[src/rtl/lsu_pkg.sv]
// lsu_pkg: RV32I load/store funct3 encodings and the LSU state type.
package lsu_pkg;
  localparam logic [2:0] F3_B  = 3'd0;
  localparam logic [2:0] F3_H  = 3'd1;
  localparam logic [2:0] F3_W  = 3'd2;
  localparam logic [2:0] F3_BU = 3'd4;
  localparam logic [2:0] F3_HU = 3'd5;
  typedef enum logic [2:0] {IDLE, RD, CAP, WR, RESP} state_t;
endpackage

[src/rtl/lsu_align.sv]
// lsu_align: lane select/extension of a read word for loads and byte/half merge for sub-word stores.
// Ports: word (read word), offset (byte offset), funct3, wdata (store data) -> load (extended value), merged (store word).
module lsu_align
  import lsu_pkg::*;
(
  input  logic [31:0] word,
  input  logic [1:0]  offset,
  input  logic [2:0]  funct3,
  input  logic [31:0] wdata,
  output logic [31:0] load,
  output logic [31:0] merged
);
  logic [4:0]  sh;
  logic [7:0]  b;
  logic [15:0] h;
  logic [31:0] mask;
  always_comb begin
    sh     = {offset, 3'b000};
    b      = 8'(word >> sh);
    h      = offset[1] ? word[31:16] : word[15:0];
    load   = funct3 == F3_B  ? {{24{b[7]}}, b} :
             funct3 == F3_BU ? {24'b0, b} :
             funct3 == F3_H  ? {{16{h[15]}}, h} :
             funct3 == F3_HU ? {16'b0, h} : word;
    // an aligned half has offset 0 or 2, so shifting wdata by offset*8 lands it in the right lane
    mask   = funct3 == F3_H ? 32'hFFFF << {offset[1], 4'b0} : 32'hFF << sh;
    merged = (word & ~mask) | ((wdata << sh) & mask);
  end
endmodule

[src/rtl/dmem_lsu.sv]
// dmem_lsu: byte-addressed RV32I load/store unit driving a word-wide dmem without byte enables.
// Ports: req_* (request handshake/payload), resp_* (one-cycle response), mem_* (dmem read/write side).
module dmem_lsu
  import lsu_pkg::*;
#(
  parameter int MEM_WORDS = 256
) (
  input  logic        clk,
  input  logic        rst,
  input  logic        req_valid,
  output logic        req_ready,
  input  logic        req_we,
  input  logic [2:0]  req_funct3,
  input  logic [31:0] req_addr,
  input  logic [31:0] req_wdata,
  output logic        resp_valid,
  output logic [31:0] resp_rdata,
  output logic        resp_err,
  output logic [31:0] mem_r_addr,
  output logic [31:0] mem_w_addr,
  output logic        mem_read,
  output logic        mem_write,
  output logic [31:0] mem_data_in,
  input  logic [31:0] mem_data_out
);
  state_t      state, nxt;
  logic [29:0] idx;
  logic [1:0]  off;
  logic [2:0]  f3;
  logic        we;
  logic [31:0] wd, ld, st;
  logic        fire, bad;
  lsu_align u_align (
    .word(mem_data_out), .offset(off), .funct3(f3), .wdata(wd), .load(ld), .merged(st)
  );
  assign req_ready  = state == IDLE;
  assign resp_valid = state == RESP;
  assign mem_read   = state == RD;
  assign mem_write  = state == WR;
  assign mem_r_addr = {2'b00, idx};
  assign mem_w_addr = {2'b00, idx};
  assign fire       = req_valid && req_ready;
  always_comb begin
    bad = (req_funct3[1:0] == 2'd1 && req_addr[0]) ||
          (req_funct3[1:0] == 2'd2 && req_addr[1:0] != 2'd0) ||
          (req_we ? req_funct3 > F3_W : (req_funct3 == 3'd3 || req_funct3[2:1] == 2'b11)) ||
          {2'b00, req_addr[31:2]} >= 32'(MEM_WORDS);
    nxt = state == IDLE ? (fire ? (bad ? RESP : (req_we && req_funct3 == F3_W) ? WR : RD) : IDLE) :
          state == RD   ? CAP :
          state == CAP  ? (we ? WR : RESP) :
          state == WR   ? RESP : IDLE;
  end
  always_ff @(posedge clk or posedge rst) begin
    if (rst) begin
      state       <= IDLE;
      idx         <= '0;
      off         <= '0;
      f3          <= '0;
      we          <= 1'b0;
      wd          <= '0;
      mem_data_in <= '0;
      resp_rdata  <= '0;
      resp_err    <= 1'b0;
    end else begin
      state <= nxt;
      if (fire) begin
        idx <= req_addr[31:2];
        off <= req_addr[1:0];
        f3  <= req_funct3;
        we  <= req_we;
        wd  <= req_wdata;
        if (bad) begin
          resp_rdata <= '0;
          resp_err   <= 1'b1;
        end else if (req_we && req_funct3 == F3_W) mem_data_in <= req_wdata;
      end
      if (state == CAP) begin
        if (we) mem_data_in <= st;
        else begin
          resp_rdata <= ld;
          resp_err   <= 1'b0;
        end
      end
      if (state == WR) begin
        resp_rdata <= '0;
        resp_err   <= 1'b0;
      end
    end
  end
endmodule

[config.mk]
export PLATFORM = asap7
export DESIGN_NAME = dmem_lsu
export DESIGN_NICKNAME = d
export VERILOG_FILES = /design/src/rtl/lsu_pkg.sv /design/src/rtl/lsu_align.sv /design/src/rtl/dmem_lsu.sv
export SDC_FILE = /design/constraint.sdc
export NUM_CORES = 1
export LEC_CHECK = 0
export ABC_CLOCK_PERIOD_IN_PS = 750
export BUFFER_PORTS_ARGS = -buffer_cell BUFx2_ASAP7_75t_R
export CORE_ASPECT_RATIO = 0.75
export CORE_MARGIN = 1
export CORE_UTILIZATION = 35
export CORNER = WC
export DETAILED_ROUTE_END_ITERATION = 16
export SETUP_SLACK_MARGIN = 40.0
export SYNTH_ARGS = -nofsm -noshare
export SYNTH_HDL_FRONTEND = slang
export SYNTH_SLANG_ARGS = --single-unit
[constraint.sdc]
# times in ps, capacitances in fF
create_clock -name clk -period 750 [get_ports clk]
set_input_delay 187.5 -clock clk [delete_from_list [all_inputs] [get_ports clk]]
set_output_delay 187.5 -clock clk [all_outputs]
set_load 1 [all_outputs]
==> run metrics, run 1 <==
Worst Path Required between 500 and 600 ps; CTS Sinks between 100 and 150; count of final setup violators 0; CTS tree built; Total GRT Usage 0.0940; fmax between 1500 and 2000 MHz; Port Buf Inserts about 230; Hold Path Depth 1; Resize count post-CTS 0; Non-Filler Instances approximately 1200; TritonCTS Buffers 17; hold_buf cts 0; FF-to-FF path depth 5; M2 wire length 1250 µm; status finished clean; Post-CTS Repair Setup Buffers 0; root buffer cell BUFx4; share of layout cells above drive strength 1 0.431; clk_skew slightly below 10 ps; First-pass DRT Iterations 3; largest cells by area after synthesis DFFASRHQNx1 (43%), OA21x2 (13%), BUFx2 (6.3%); Final Slew Violations 0; Tcrit/Tclk final 0.740; core area 299 µm²; most used flip-flop cell after synthesis DFFASRHQNx1; crit start category flop; register area share after synthesis 0.426; Die Y approximately 17 µm; worst vdd ir 1220 µV; Die X between 20 and 25 µm; WP data arrival between 300 and 400 ps; vias in the first global route ~8000; die area roughly 380 µm²; largest net degree at the start of global routing 65; Routed WL between 3000 and 4000 µm; Max Cap Viol 0; setup TNS 0 ps; Leakage about 1400 nW; CTS max path bufs 2; Starting DRT DRC Count between 200 and 250; post-place instance area 126 µm²; Remaining Overflow, GRT 0; Nets 1199; num rows 55; drt wl/cell between 2 and 2.5 µm; Yosys reg bits 120; Mapped Area around 110 µm²; WHS Endpoint resp_rdata[20]; synthesized area per cell ~0.13 µm²; antenna-violating nets left 0; RSZ-0062 raised after global routing false; Fin. Hold Viols 0; cell count after placement ~1200; Pwr Density between 2000 and 3000 nW/µm²; vias per inst approximately 7.1; reg2reg start off[0]; num ports around 240; HP Start resp_rdata[20]; Residual DRC 0; worst hold path type reg2reg; Setup Crit Path Kind reg2out; Worst Tran Pin Value ~260 ps; Starting Density 0.357; worst-path fanout max 6; dpl hpwl approximately 2300 µm; Clock Latency Late Sink about 130 ps; R2R Setup Slk 200 ps; clock-pin slew on the worst setup and hold paths around 22 ps; total design power between 0.0003 and 0.0004 W; YS warnings 1; post-synth cell types 32; WL M3 1270 µm; Mapped Cells about 810; largest area contributor in the netlist DFFASRHQNx1; first-pass GRT wire length around 4400 µm; WL M4 268 µm; Max transition margin 0.202; CTS HTree Levels 4; r2r endpoint mem_data_in[4]; async set or reset register ratio after synthesis 1.00; area delta synth->final 22.7%; CP endpoint kind output port; vias between 8000 and 9000; post-route cell area between 100 and 150 µm²; Synth top area share 0.426; fin crit period between 500 and 600 ps; RD Place Congestion 0.569; Diodes inserted 0
==> Yosys cell counts (12+ instances only) <==
cell type and count:
AO22x1 16, OR2x2 37, AND4x1 17, AND2x2 12, NAND2x1 40, DFFASRHQNx1 120, AO21x1 39, AOI21x1 32
INVx1 130, BUFx2 93, OA21x2 133, AND3x1 22, OAI22x1 25, AO221x1 17, NOR2x1 27
==> area by class of cell <==
class / count / area [µm²]
sequential: 120 / 45.5
timing repair buffer: 245 / 18.1
tap: 110 / 3.21
multi-input combinational: 458 / 48.3
inverter: 130 / 5.76
clock inverter: 13 / 1.17
tie: 124 / 5.42
clock buffer: 19 / 3.75
fill: 1652 / 168
==> power breakdown <==
| group | total [W] | switching [W] | internal [W] |
|---|---|---|---|
| combinational | 0.000109 | 0.0000567 | 0.0000513 |
| clock | 0.000156 | 0.0000679 | 0.0000884 |
| sequential | 0.000127 | 0.00000732 | 0.000120 |
==> cells in the final DEF, fill, tap and decap left out, types with 12 or more instances in the layout <==
cell type,instances
BUFx2,240
OA21x2,133
INVx1,128
DFFASRHQNx1,120
TIEHIx1,120
NAND2x1,40
AO21x1,39
OR2x2,37
AOI21x1,32
NOR2x1,27
OAI22x1,25
AND3x1,22
AND4x1,17
AO221x1,17
BUFx10,17
AO22x1,16
AND2x2,12
==> logic make-up after synthesis <==
| group | synth area share |
|---|---|
| AND/OR/NAND/NOR | 0.147 |
| buffers and inverters | 0.122 |
| AO/OA/AOI/OAI | 0.305 |
| flip-flops | 0.426 |
| other | 0.000818 |
==> worst max-delay path, cell delays in order, from the launching register on <==
cell,delay [ps]
DFFASRHQNx1,120
INVx1,38
AND3x1,50
BUFx2,36
==> metal layers <==
metal  up-vias  global-route usage  part of all wire
M4         194              0.0310             0.089
M1        3125                   -                 -
M3         573               0.155              0.42
M6           0                   0                 0
M7           -                   0                 0
M2        4716               0.239              0.42
M5           0              0.0448             0.072
==> worst max-delay path by stage <==
stage            startpoint              to  slack [ps]  cells past startpoint
3_5_place_dp   req_addr[17]  resp_rdata[19]         112                      6
4_1_cts            state[0]       mem_write         188                      3
3_3_place_gp   req_addr[17]  resp_rdata[16]         119                      6
5_1_grt            state[0]       mem_write         174                      3
6_report           state[0]       mem_write         195                      3
2_1_floorplan  req_addr[21]  resp_rdata[11]         179                      7
==> metrics by stage <==
| step | setup slack (ps) | util | hold slack, ps |
|---|---|---|---|
| after floorplan | 179 | - | 79.6 |
| after global placement | 119 | 0.422 | 83.3 |
| after detailed placement | 112 | 0.422 | 83.4 |
| after CTS | 188 | 0.439 | 84.2 |
| after global routing | 174 | 0.439 | 84.0 |
| final | 195 | 0.439 | 83.7 |
==> registers in the layout, indices dropped and copies added (netlist names) <==
register and cells:
wd 16, state 3, resp_err 1, mem_data_in 32, off 2, idx 30
we 1, resp_rdata 32, f3 3
No activity file was read; power rests on OpenSTA's default activity.
==> inputs of run 2 (changes only) <==
--- a/config.mk
+++ b/config.mk
@@ -5,7 +5,8 @@
 export SDC_FILE = /design/constraint.sdc
 export NUM_CORES = 1
 export LEC_CHECK = 0
-export ABC_CLOCK_PERIOD_IN_PS = 750
+export ABC_AREA = 1
+export ABC_CLOCK_PERIOD_IN_PS = 495
 export BUFFER_PORTS_ARGS = -buffer_cell BUFx2_ASAP7_75t_R
 export CORE_ASPECT_RATIO = 0.75
 export CORE_MARGIN = 1
==> constraint.sdc (replaced) <==
# times in ps, capacitances in fF
create_clock -name clk -period 495 [get_ports clk]
set_input_delay 123.75 -clock clk [delete_from_list [all_inputs] [get_ports clk]]
set_output_delay 123.75 -clock clk [all_outputs]
set_load 1 [all_outputs]
==> run 2 against run 1 <==
Net effect:
- final area increased by 9.5%
- critical endpoint unchanged
- worst setup slack worse by 160 ps
- via count rose by 4.9%
- core utilization decreased by 0.063 points
==> run metrics, run 2 <==
status finished clean; register area share after synthesis 0.392 (-0.0333); Setup Crit Path Kind reg2out; Yosys reg bits 120 (unchanged); TritonCTS Buffers 17 (unchanged); core area 328 µm² (+9.7%); Mapped Cells 917 (+13%); largest registers mem_data_in (32), resp_rdata (32), idx (30); most frequent cells in the layout BUFx2 (243), INVx1 (130), DFFASRHQNx1 (120), TIEHIx1 (120), NOR2x1 (104); clock-pin slew on the worst setup and hold paths 22 ps (about the same); Commonest cells post-synth INVx1 (134), DFFASRHQNx1 (120), NOR2x1 (105), NAND2x1 (91); vias per inst 6.65 (-5.8%); post-route cell area 144 µm² (+9.5%); Die Y 17.8 µm (+3.7%); async set or reset register ratio after synthesis 1.00 (unchanged); Die X 23.0 µm (+3.8%); CTS max path bufs 2 (unchanged); worst hold path type in2reg; Worst Path Required 371 ps (-191 ps); Routed WL 3050 µm (+1.5%); Worst Tran Pin Value 240 ps (-15.5 ps); WL M4 373 µm (+39%); worst path cell trace AND3x4 -> BUFx2; Final Slew Violations 0 (unchanged); Fin. Hold Viols 0 (unchanged); Clock Latency Late Sink 127 ps (about the same); CTS tree built; count leader, synth INVx1; Filler cells 1743 (+5.5%); total design power 0.000629 W (+60%); Starting Density 0.353 (-0.00395); Tcrit/Tclk final 0.937; drt wl/cell 2.25 µm (-8.8%); num rows 58 (+5.5%); worst vdd ir 1770 µV (+45%); WL M3 1280 µm (+0.55%); Synth top area share 0.392 (-0.0333); setup TNS 0 ps (unchanged); CTS HTree Levels 4 (unchanged); CP endpoint kind output port; crit start category flop; largest cells by area after synthesis DFFASRHQNx1 (39%), AOI21x1 (9.1%), OAI21x1 (9.1%); clk_skew 7.98 ps (-1.70 ps); CTS Sinks 120 (unchanged); count of final setup violators 0 (unchanged); post-place instance area 137 µm² (+8.5%); worst-path fanout max 6 (unchanged); Mapped Area 116 µm² (+8.5%); fmax about 2200 MHz; Total GRT Usage 0.0906 (-0.00345); Max Cap Viol 0 (unchanged); Starting DRT DRC Count 166 (-27%); synthesized area per cell 0.126 µm² (-4.4%); root buffer cell BUFx4; most common cell after layout, fill and taps aside BUFx2; RD Place Congestion 0.568 (-0.30%); largest area contributor in the netlist DFFASRHQNx1; area delta synth->final 23.9%; die area 409 µm² (+7.6%); WP data arrival 340 ps (-28 ps); final worst slack 31.2 ps (-164 ps); largest net degree at the start of global routing 58 (-11%); M2 wire length 1270 µm (+1.4%); first-pass GRT wire length 4600 µm (+3.4%); most used flip-flop cell after synthesis DFFASRHQNx1; post-synth cell types 25 (-22%); First-pass DRT Iterations 4 (+1); Max transition margin 0.251 (+0.0485); YS warnings 1 (unchanged); Remaining Overflow, GRT 0 (unchanged); num ports 236 (unchanged); RSZ-0062 raised after global routing true; Residual DRC 0 (unchanged); Leakage 1530 nW (+8.9%); slowest stage delay, CP 121 ps (about the same); dpl hpwl 2400 µm (+3.1%); cell count after placement 1319 (+11%); vias in the first global route 8211 (+5.4%); dpl ws 21.9 ps (-89.6 ps); Nets 1331 (+11%); share of layout cells above drive strength 1 0.286 (-0.145); vias 9027 (+4.9%); Port Buf Inserts 231 (unchanged); Pwr Density 4380 nW/µm² (+46%); Non-Filler Instances 1357 (+11%); antenna-violating nets left 0 (unchanged); fin crit period around 460 ps; Diodes inserted 0 (unchanged); CP max stage cell DFFASRHQNx1
## run 2: kinds of logic after synthesis
family | count (synthesis) | synth area share
other | 2 | 0.000754
AND/OR/NAND/NOR | 280 | 0.219
AO/OA/AOI/OAI | 286 | 0.273
buffers and inverters | 229 | 0.114
flip-flops | 120 | 0.392
## run 2: final cells by class
cell class / instances / area, µm² / area share
clock inverter: 10 / 1.37 / 0.00954
tap: 116 / 3.38 / 0.0235
sequential: 120 / 45.5 / 0.317
clock buffer: 22 / 4.36 / 0.0303
inverter: 135 / 6.04 / 0.0420
multi-input combinational: 566 / 57.6 / 0.401
tie: 124 / 5.42 / 0.0377
timing repair buffer: 264 / 20.1 / 0.140
## run 2: routing by layer
metal,share of wire,track usage,up-vias
M7,0,0,-
M6,0,0,0
M5,0.044,0.0283,0
M4,0.12,0.0483,140
M3,0.42,0.152,539
M2,0.42,0.223,4978
M1,-,-,3370
## run 2: worst max-delay path: cells and delay by family, from the launching register on
family	cells	cell delay (ps)
AND/OR/NAND/NOR	1	60
buffers and inverters	1	32
flip-flops	1	121
## run 2: final timing paths
check                      slack, ps           start               to  cells past startpoint
hold reg to reg                   83  resp_rdata[25]   resp_rdata[25]                      1
max in group asynchronous        289             rst   resp_rdata[28]                      3
min in group asynchronous         28             rst   mem_data_in[1]                      2
setup reg to reg                  57        state[0]  mem_data_in[20]                      7
hold / removal                    26     req_addr[4]           idx[2]                      2
setup / recovery                  31        state[2]        mem_write                      2
## run 2: through the flow
stage                      util  hold slack, ps
after floorplan               -            79.0
after global placement    0.417            81.6
after detailed placement  0.417            82.6
after CTS                 0.436            20.9
after global routing      0.438            16.4
final                     0.438            26.2
## run 2: repair_timing
item / CTS / global route
setup buffers: 3 / 3
hold buffers: 0 / 0
setup endpoints to repair: 11 / 47
pin swaps: 3 / 2
resized for setup: 6 / 10
## run 2: power by group
group | total (W) | internal (W) | leakage (nW) | switching [W]
logic | 0.000174 | 0.0000708 | 1140 | 0.000102
registers | 0.000197 | 0.000184 | 287 | 0.0000129
clock network | 0.000258 | 0.000152 | 106 | 0.000105
==> inputs of run 3 (changes only) <==
--- a/config.mk
+++ b/config.mk
@@ -6,13 +6,14 @@
 export NUM_CORES = 1
 export LEC_CHECK = 0
 export ABC_AREA = 1
-export ABC_CLOCK_PERIOD_IN_PS = 495
+export ABC_CLOCK_PERIOD_IN_PS = 460
 export BUFFER_PORTS_ARGS = -buffer_cell BUFx2_ASAP7_75t_R
 export CORE_ASPECT_RATIO = 0.75
 export CORE_MARGIN = 1
 export CORE_UTILIZATION = 35
 export CORNER = WC
 export DETAILED_ROUTE_END_ITERATION = 16
+export GPL_TIMING_DRIVEN = 0
 export SETUP_SLACK_MARGIN = 40.0
 export SYNTH_ARGS = -nofsm -noshare
 export SYNTH_HDL_FRONTEND = slang
==> constraint.sdc (replaced) <==
# times in ps, capacitances in fF
create_clock -name clk -period 460 [get_ports clk]
set_input_delay 115 -clock clk [delete_from_list [all_inputs] [get_ports clk]]
set_output_delay 115 -clock clk [all_outputs]
set_load 1 [all_outputs]
==> run 3 against run 2 <==
Net effect:
- count of clock-buffer cells in the layout up 1
- worst setup slack worse by 30 ps
- final cell count up 8.3%
- sequential cell count unchanged
- via count up 5.0%
- combinational power up 36%
- wire length up 8.8%
- critical endpoint unchanged
- sequential share of layout area down 2.6 points
- first-iteration DRC count up 15%
- die area unchanged
- register-to-register slack worse by 45 ps
- non-clock buffer count up 113
==> run metrics, run 3 (synthesis gave the netlist of run 2 again) <==
dpl hpwl 2630 µm (+9.5%); Die X 23.0 µm (unchanged); largest net degree at the start of global routing 47 (-19%); post-route cell area 157 µm² (+8.9%); largest registers mem_data_in (32), resp_rdata (32), idx (30); RD Place Congestion 0.593 (+4.5%); First-pass DRT Iterations 4 (unchanged); fmax around 2200 MHz; area delta synth->final 35.0%; Filler cells 1852 (+6.3%); vias 9480 (+5.0%); share of layout cells above drive strength 1 0.350 (+0.0635); WP data arrival 343 ps (+3 ps); count of final setup violators 0 (unchanged); worst-path fanout max 2 (-4); Setup Crit Path Kind reg2out; clk_skew 7.86 ps (-0.126 ps); num ports 236 (unchanged); TritonCTS Buffers 17 (unchanged); drt wl/cell 2.26 µm (+0.46%); Pwr Density 4560 nW/µm² (+4.2%); CTS max path bufs 2 (unchanged); Worst Path Required 345 ps (-26 ps); Die Y 17.8 µm (unchanged); vias per inst 6.45 (-3.0%); post-place instance area 142 µm² (+4.0%); RSZ-0062 raised after global routing true; Max transition margin 0.569 (+0.319); Diodes inserted 0 (unchanged); crit start category flop; Clock Latency Late Sink 125 ps (-2 ps); worst vdd ir 1790 µV (+1.3%); Total GRT Usage 0.0975 (+0.00693); Worst Tran Pin Value 138 ps (-102 ps); Residual DRC 0 (unchanged); root buffer cell BUFx4; Max Cap Viol 0 (unchanged); Routed WL 3320 µm (+8.8%); antenna-violating nets left 0 (unchanged); worst hold path type in2async; Fin. Hold Viols 0 (unchanged); Leakage 1830 nW (+20%); most common cell after layout, fill and taps aside BUFx2; CTS Sinks 120 (unchanged); Port Buf Inserts 231 (unchanged); CTS tree built; total design power 0.000714 W (+13%); setup TNS 0 ps (unchanged); clock-pin slew on the worst setup and hold paths 24 ps (+2 ps); vias in the first global route 8848 (+7.8%); Nets 1444 (+8.5%); Final Slew Violations 0 (unchanged); num rows 58 (unchanged); most frequent cells in the layout BUFx2 (265), INVx1 (128), DFFASRHQNx1 (120), TIEHIx1 (120), NOR2x1 (103); die area 409 µm² (unchanged); status finished clean; Starting Density 0.353 (unchanged); Remaining Overflow, GRT 0 (unchanged); Starting DRT DRC Count 191 (+15%); CP endpoint kind output port; fin crit period approximately 460 ps; CTS HTree Levels 4 (unchanged); core area 328 µm² (unchanged); Tcrit/Tclk final 0.996; first-pass GRT wire length 4940 µm (+7.3%); final design utilization 0.477 (+0.0391)
## run 3: cell types whose count changed in the layout (fill, tap and decap cells not counted), moves of 3 or more
cell | before | now
BUFx3 | 10 | 49
BUFx6f | 7 | 48
BUFx4f | 0 | 12
BUFx2 | 243 | 265
BUFx5 | 3 | 0
## run 3: cell type report
type                       count  area (µm²)  share of cell area
buffer                        94        9.07              0.0579
clock buffer                  23        4.37              0.0279
clock inverter                 8       0.744             0.00475
inverter                     135        6.12              0.0391
multi-input combinational    566        57.6               0.368
sequential                   120        45.5               0.291
tap                          116        3.38              0.0216
tie                          124        5.42              0.0347
timing repair buffer         283        24.3               0.155
## run 3: routing by layer
metal,track usage,routed length [µm]
M5,0.0303,138
M3,0.167,1400
M2,0.240,1340
M7,0,0
M6,0,0
M4,0.0480,447
## run 3: through the flow
stage | setup WS (ps) | hold slack [ps] | std cells
4_1_cts | -1.45 | 8.73 | 1454
2_1_floorplan | 23.9 | 79.0 | 1039
3_5_place_dp | -64.1 | 82.3 | 1388
6_report | 1.70 | 10.7 | 1469
5_1_grt | -13.3 | 4.92 | 1469
3_3_place_gp | -60.2 | 81.8 | 1386
## run 3: worst paths after layout
check	end	cells after the start	startpoint	slack (ps)
worst min register to register	resp_rdata[9]	1	resp_rdata[9]	82
min in group clk	idx[2]	2	req_addr[4]	20
worst min-delay path	mem_data_in[31]	2	rst	11
worst max-delay path	mem_write	4	state[1]	2
worst max register to register	mem_data_in[0]	8	state[2]	13
max in group asynchronous	idx[6]	4	rst	254
## run 3: where the power goes
group          total (W)  internal (W)  switching (W)
combinational   0.000236      0.000112       0.000123
sequential      0.000210      0.000198      0.0000124
clock           0.000267      0.000160       0.000107
total           0.000714      0.000470       0.000242
## run 3: critical path: stages (launching register included)
cell	delay, ps
DFFASRHQNx1	98
INVx1	26
AND3x1	39
BUFx3	30
BUFx6f	24
## run 3: timing repair
item / 4_1_cts / 5_1_grt
pin swaps: 4 / 1
cloned: 3 / 2
gates resized for setup: 140 / 44
setup buffers: 32 / 13
setup endpoints to repair: 97 / 133
hold buffers: 0 / 0
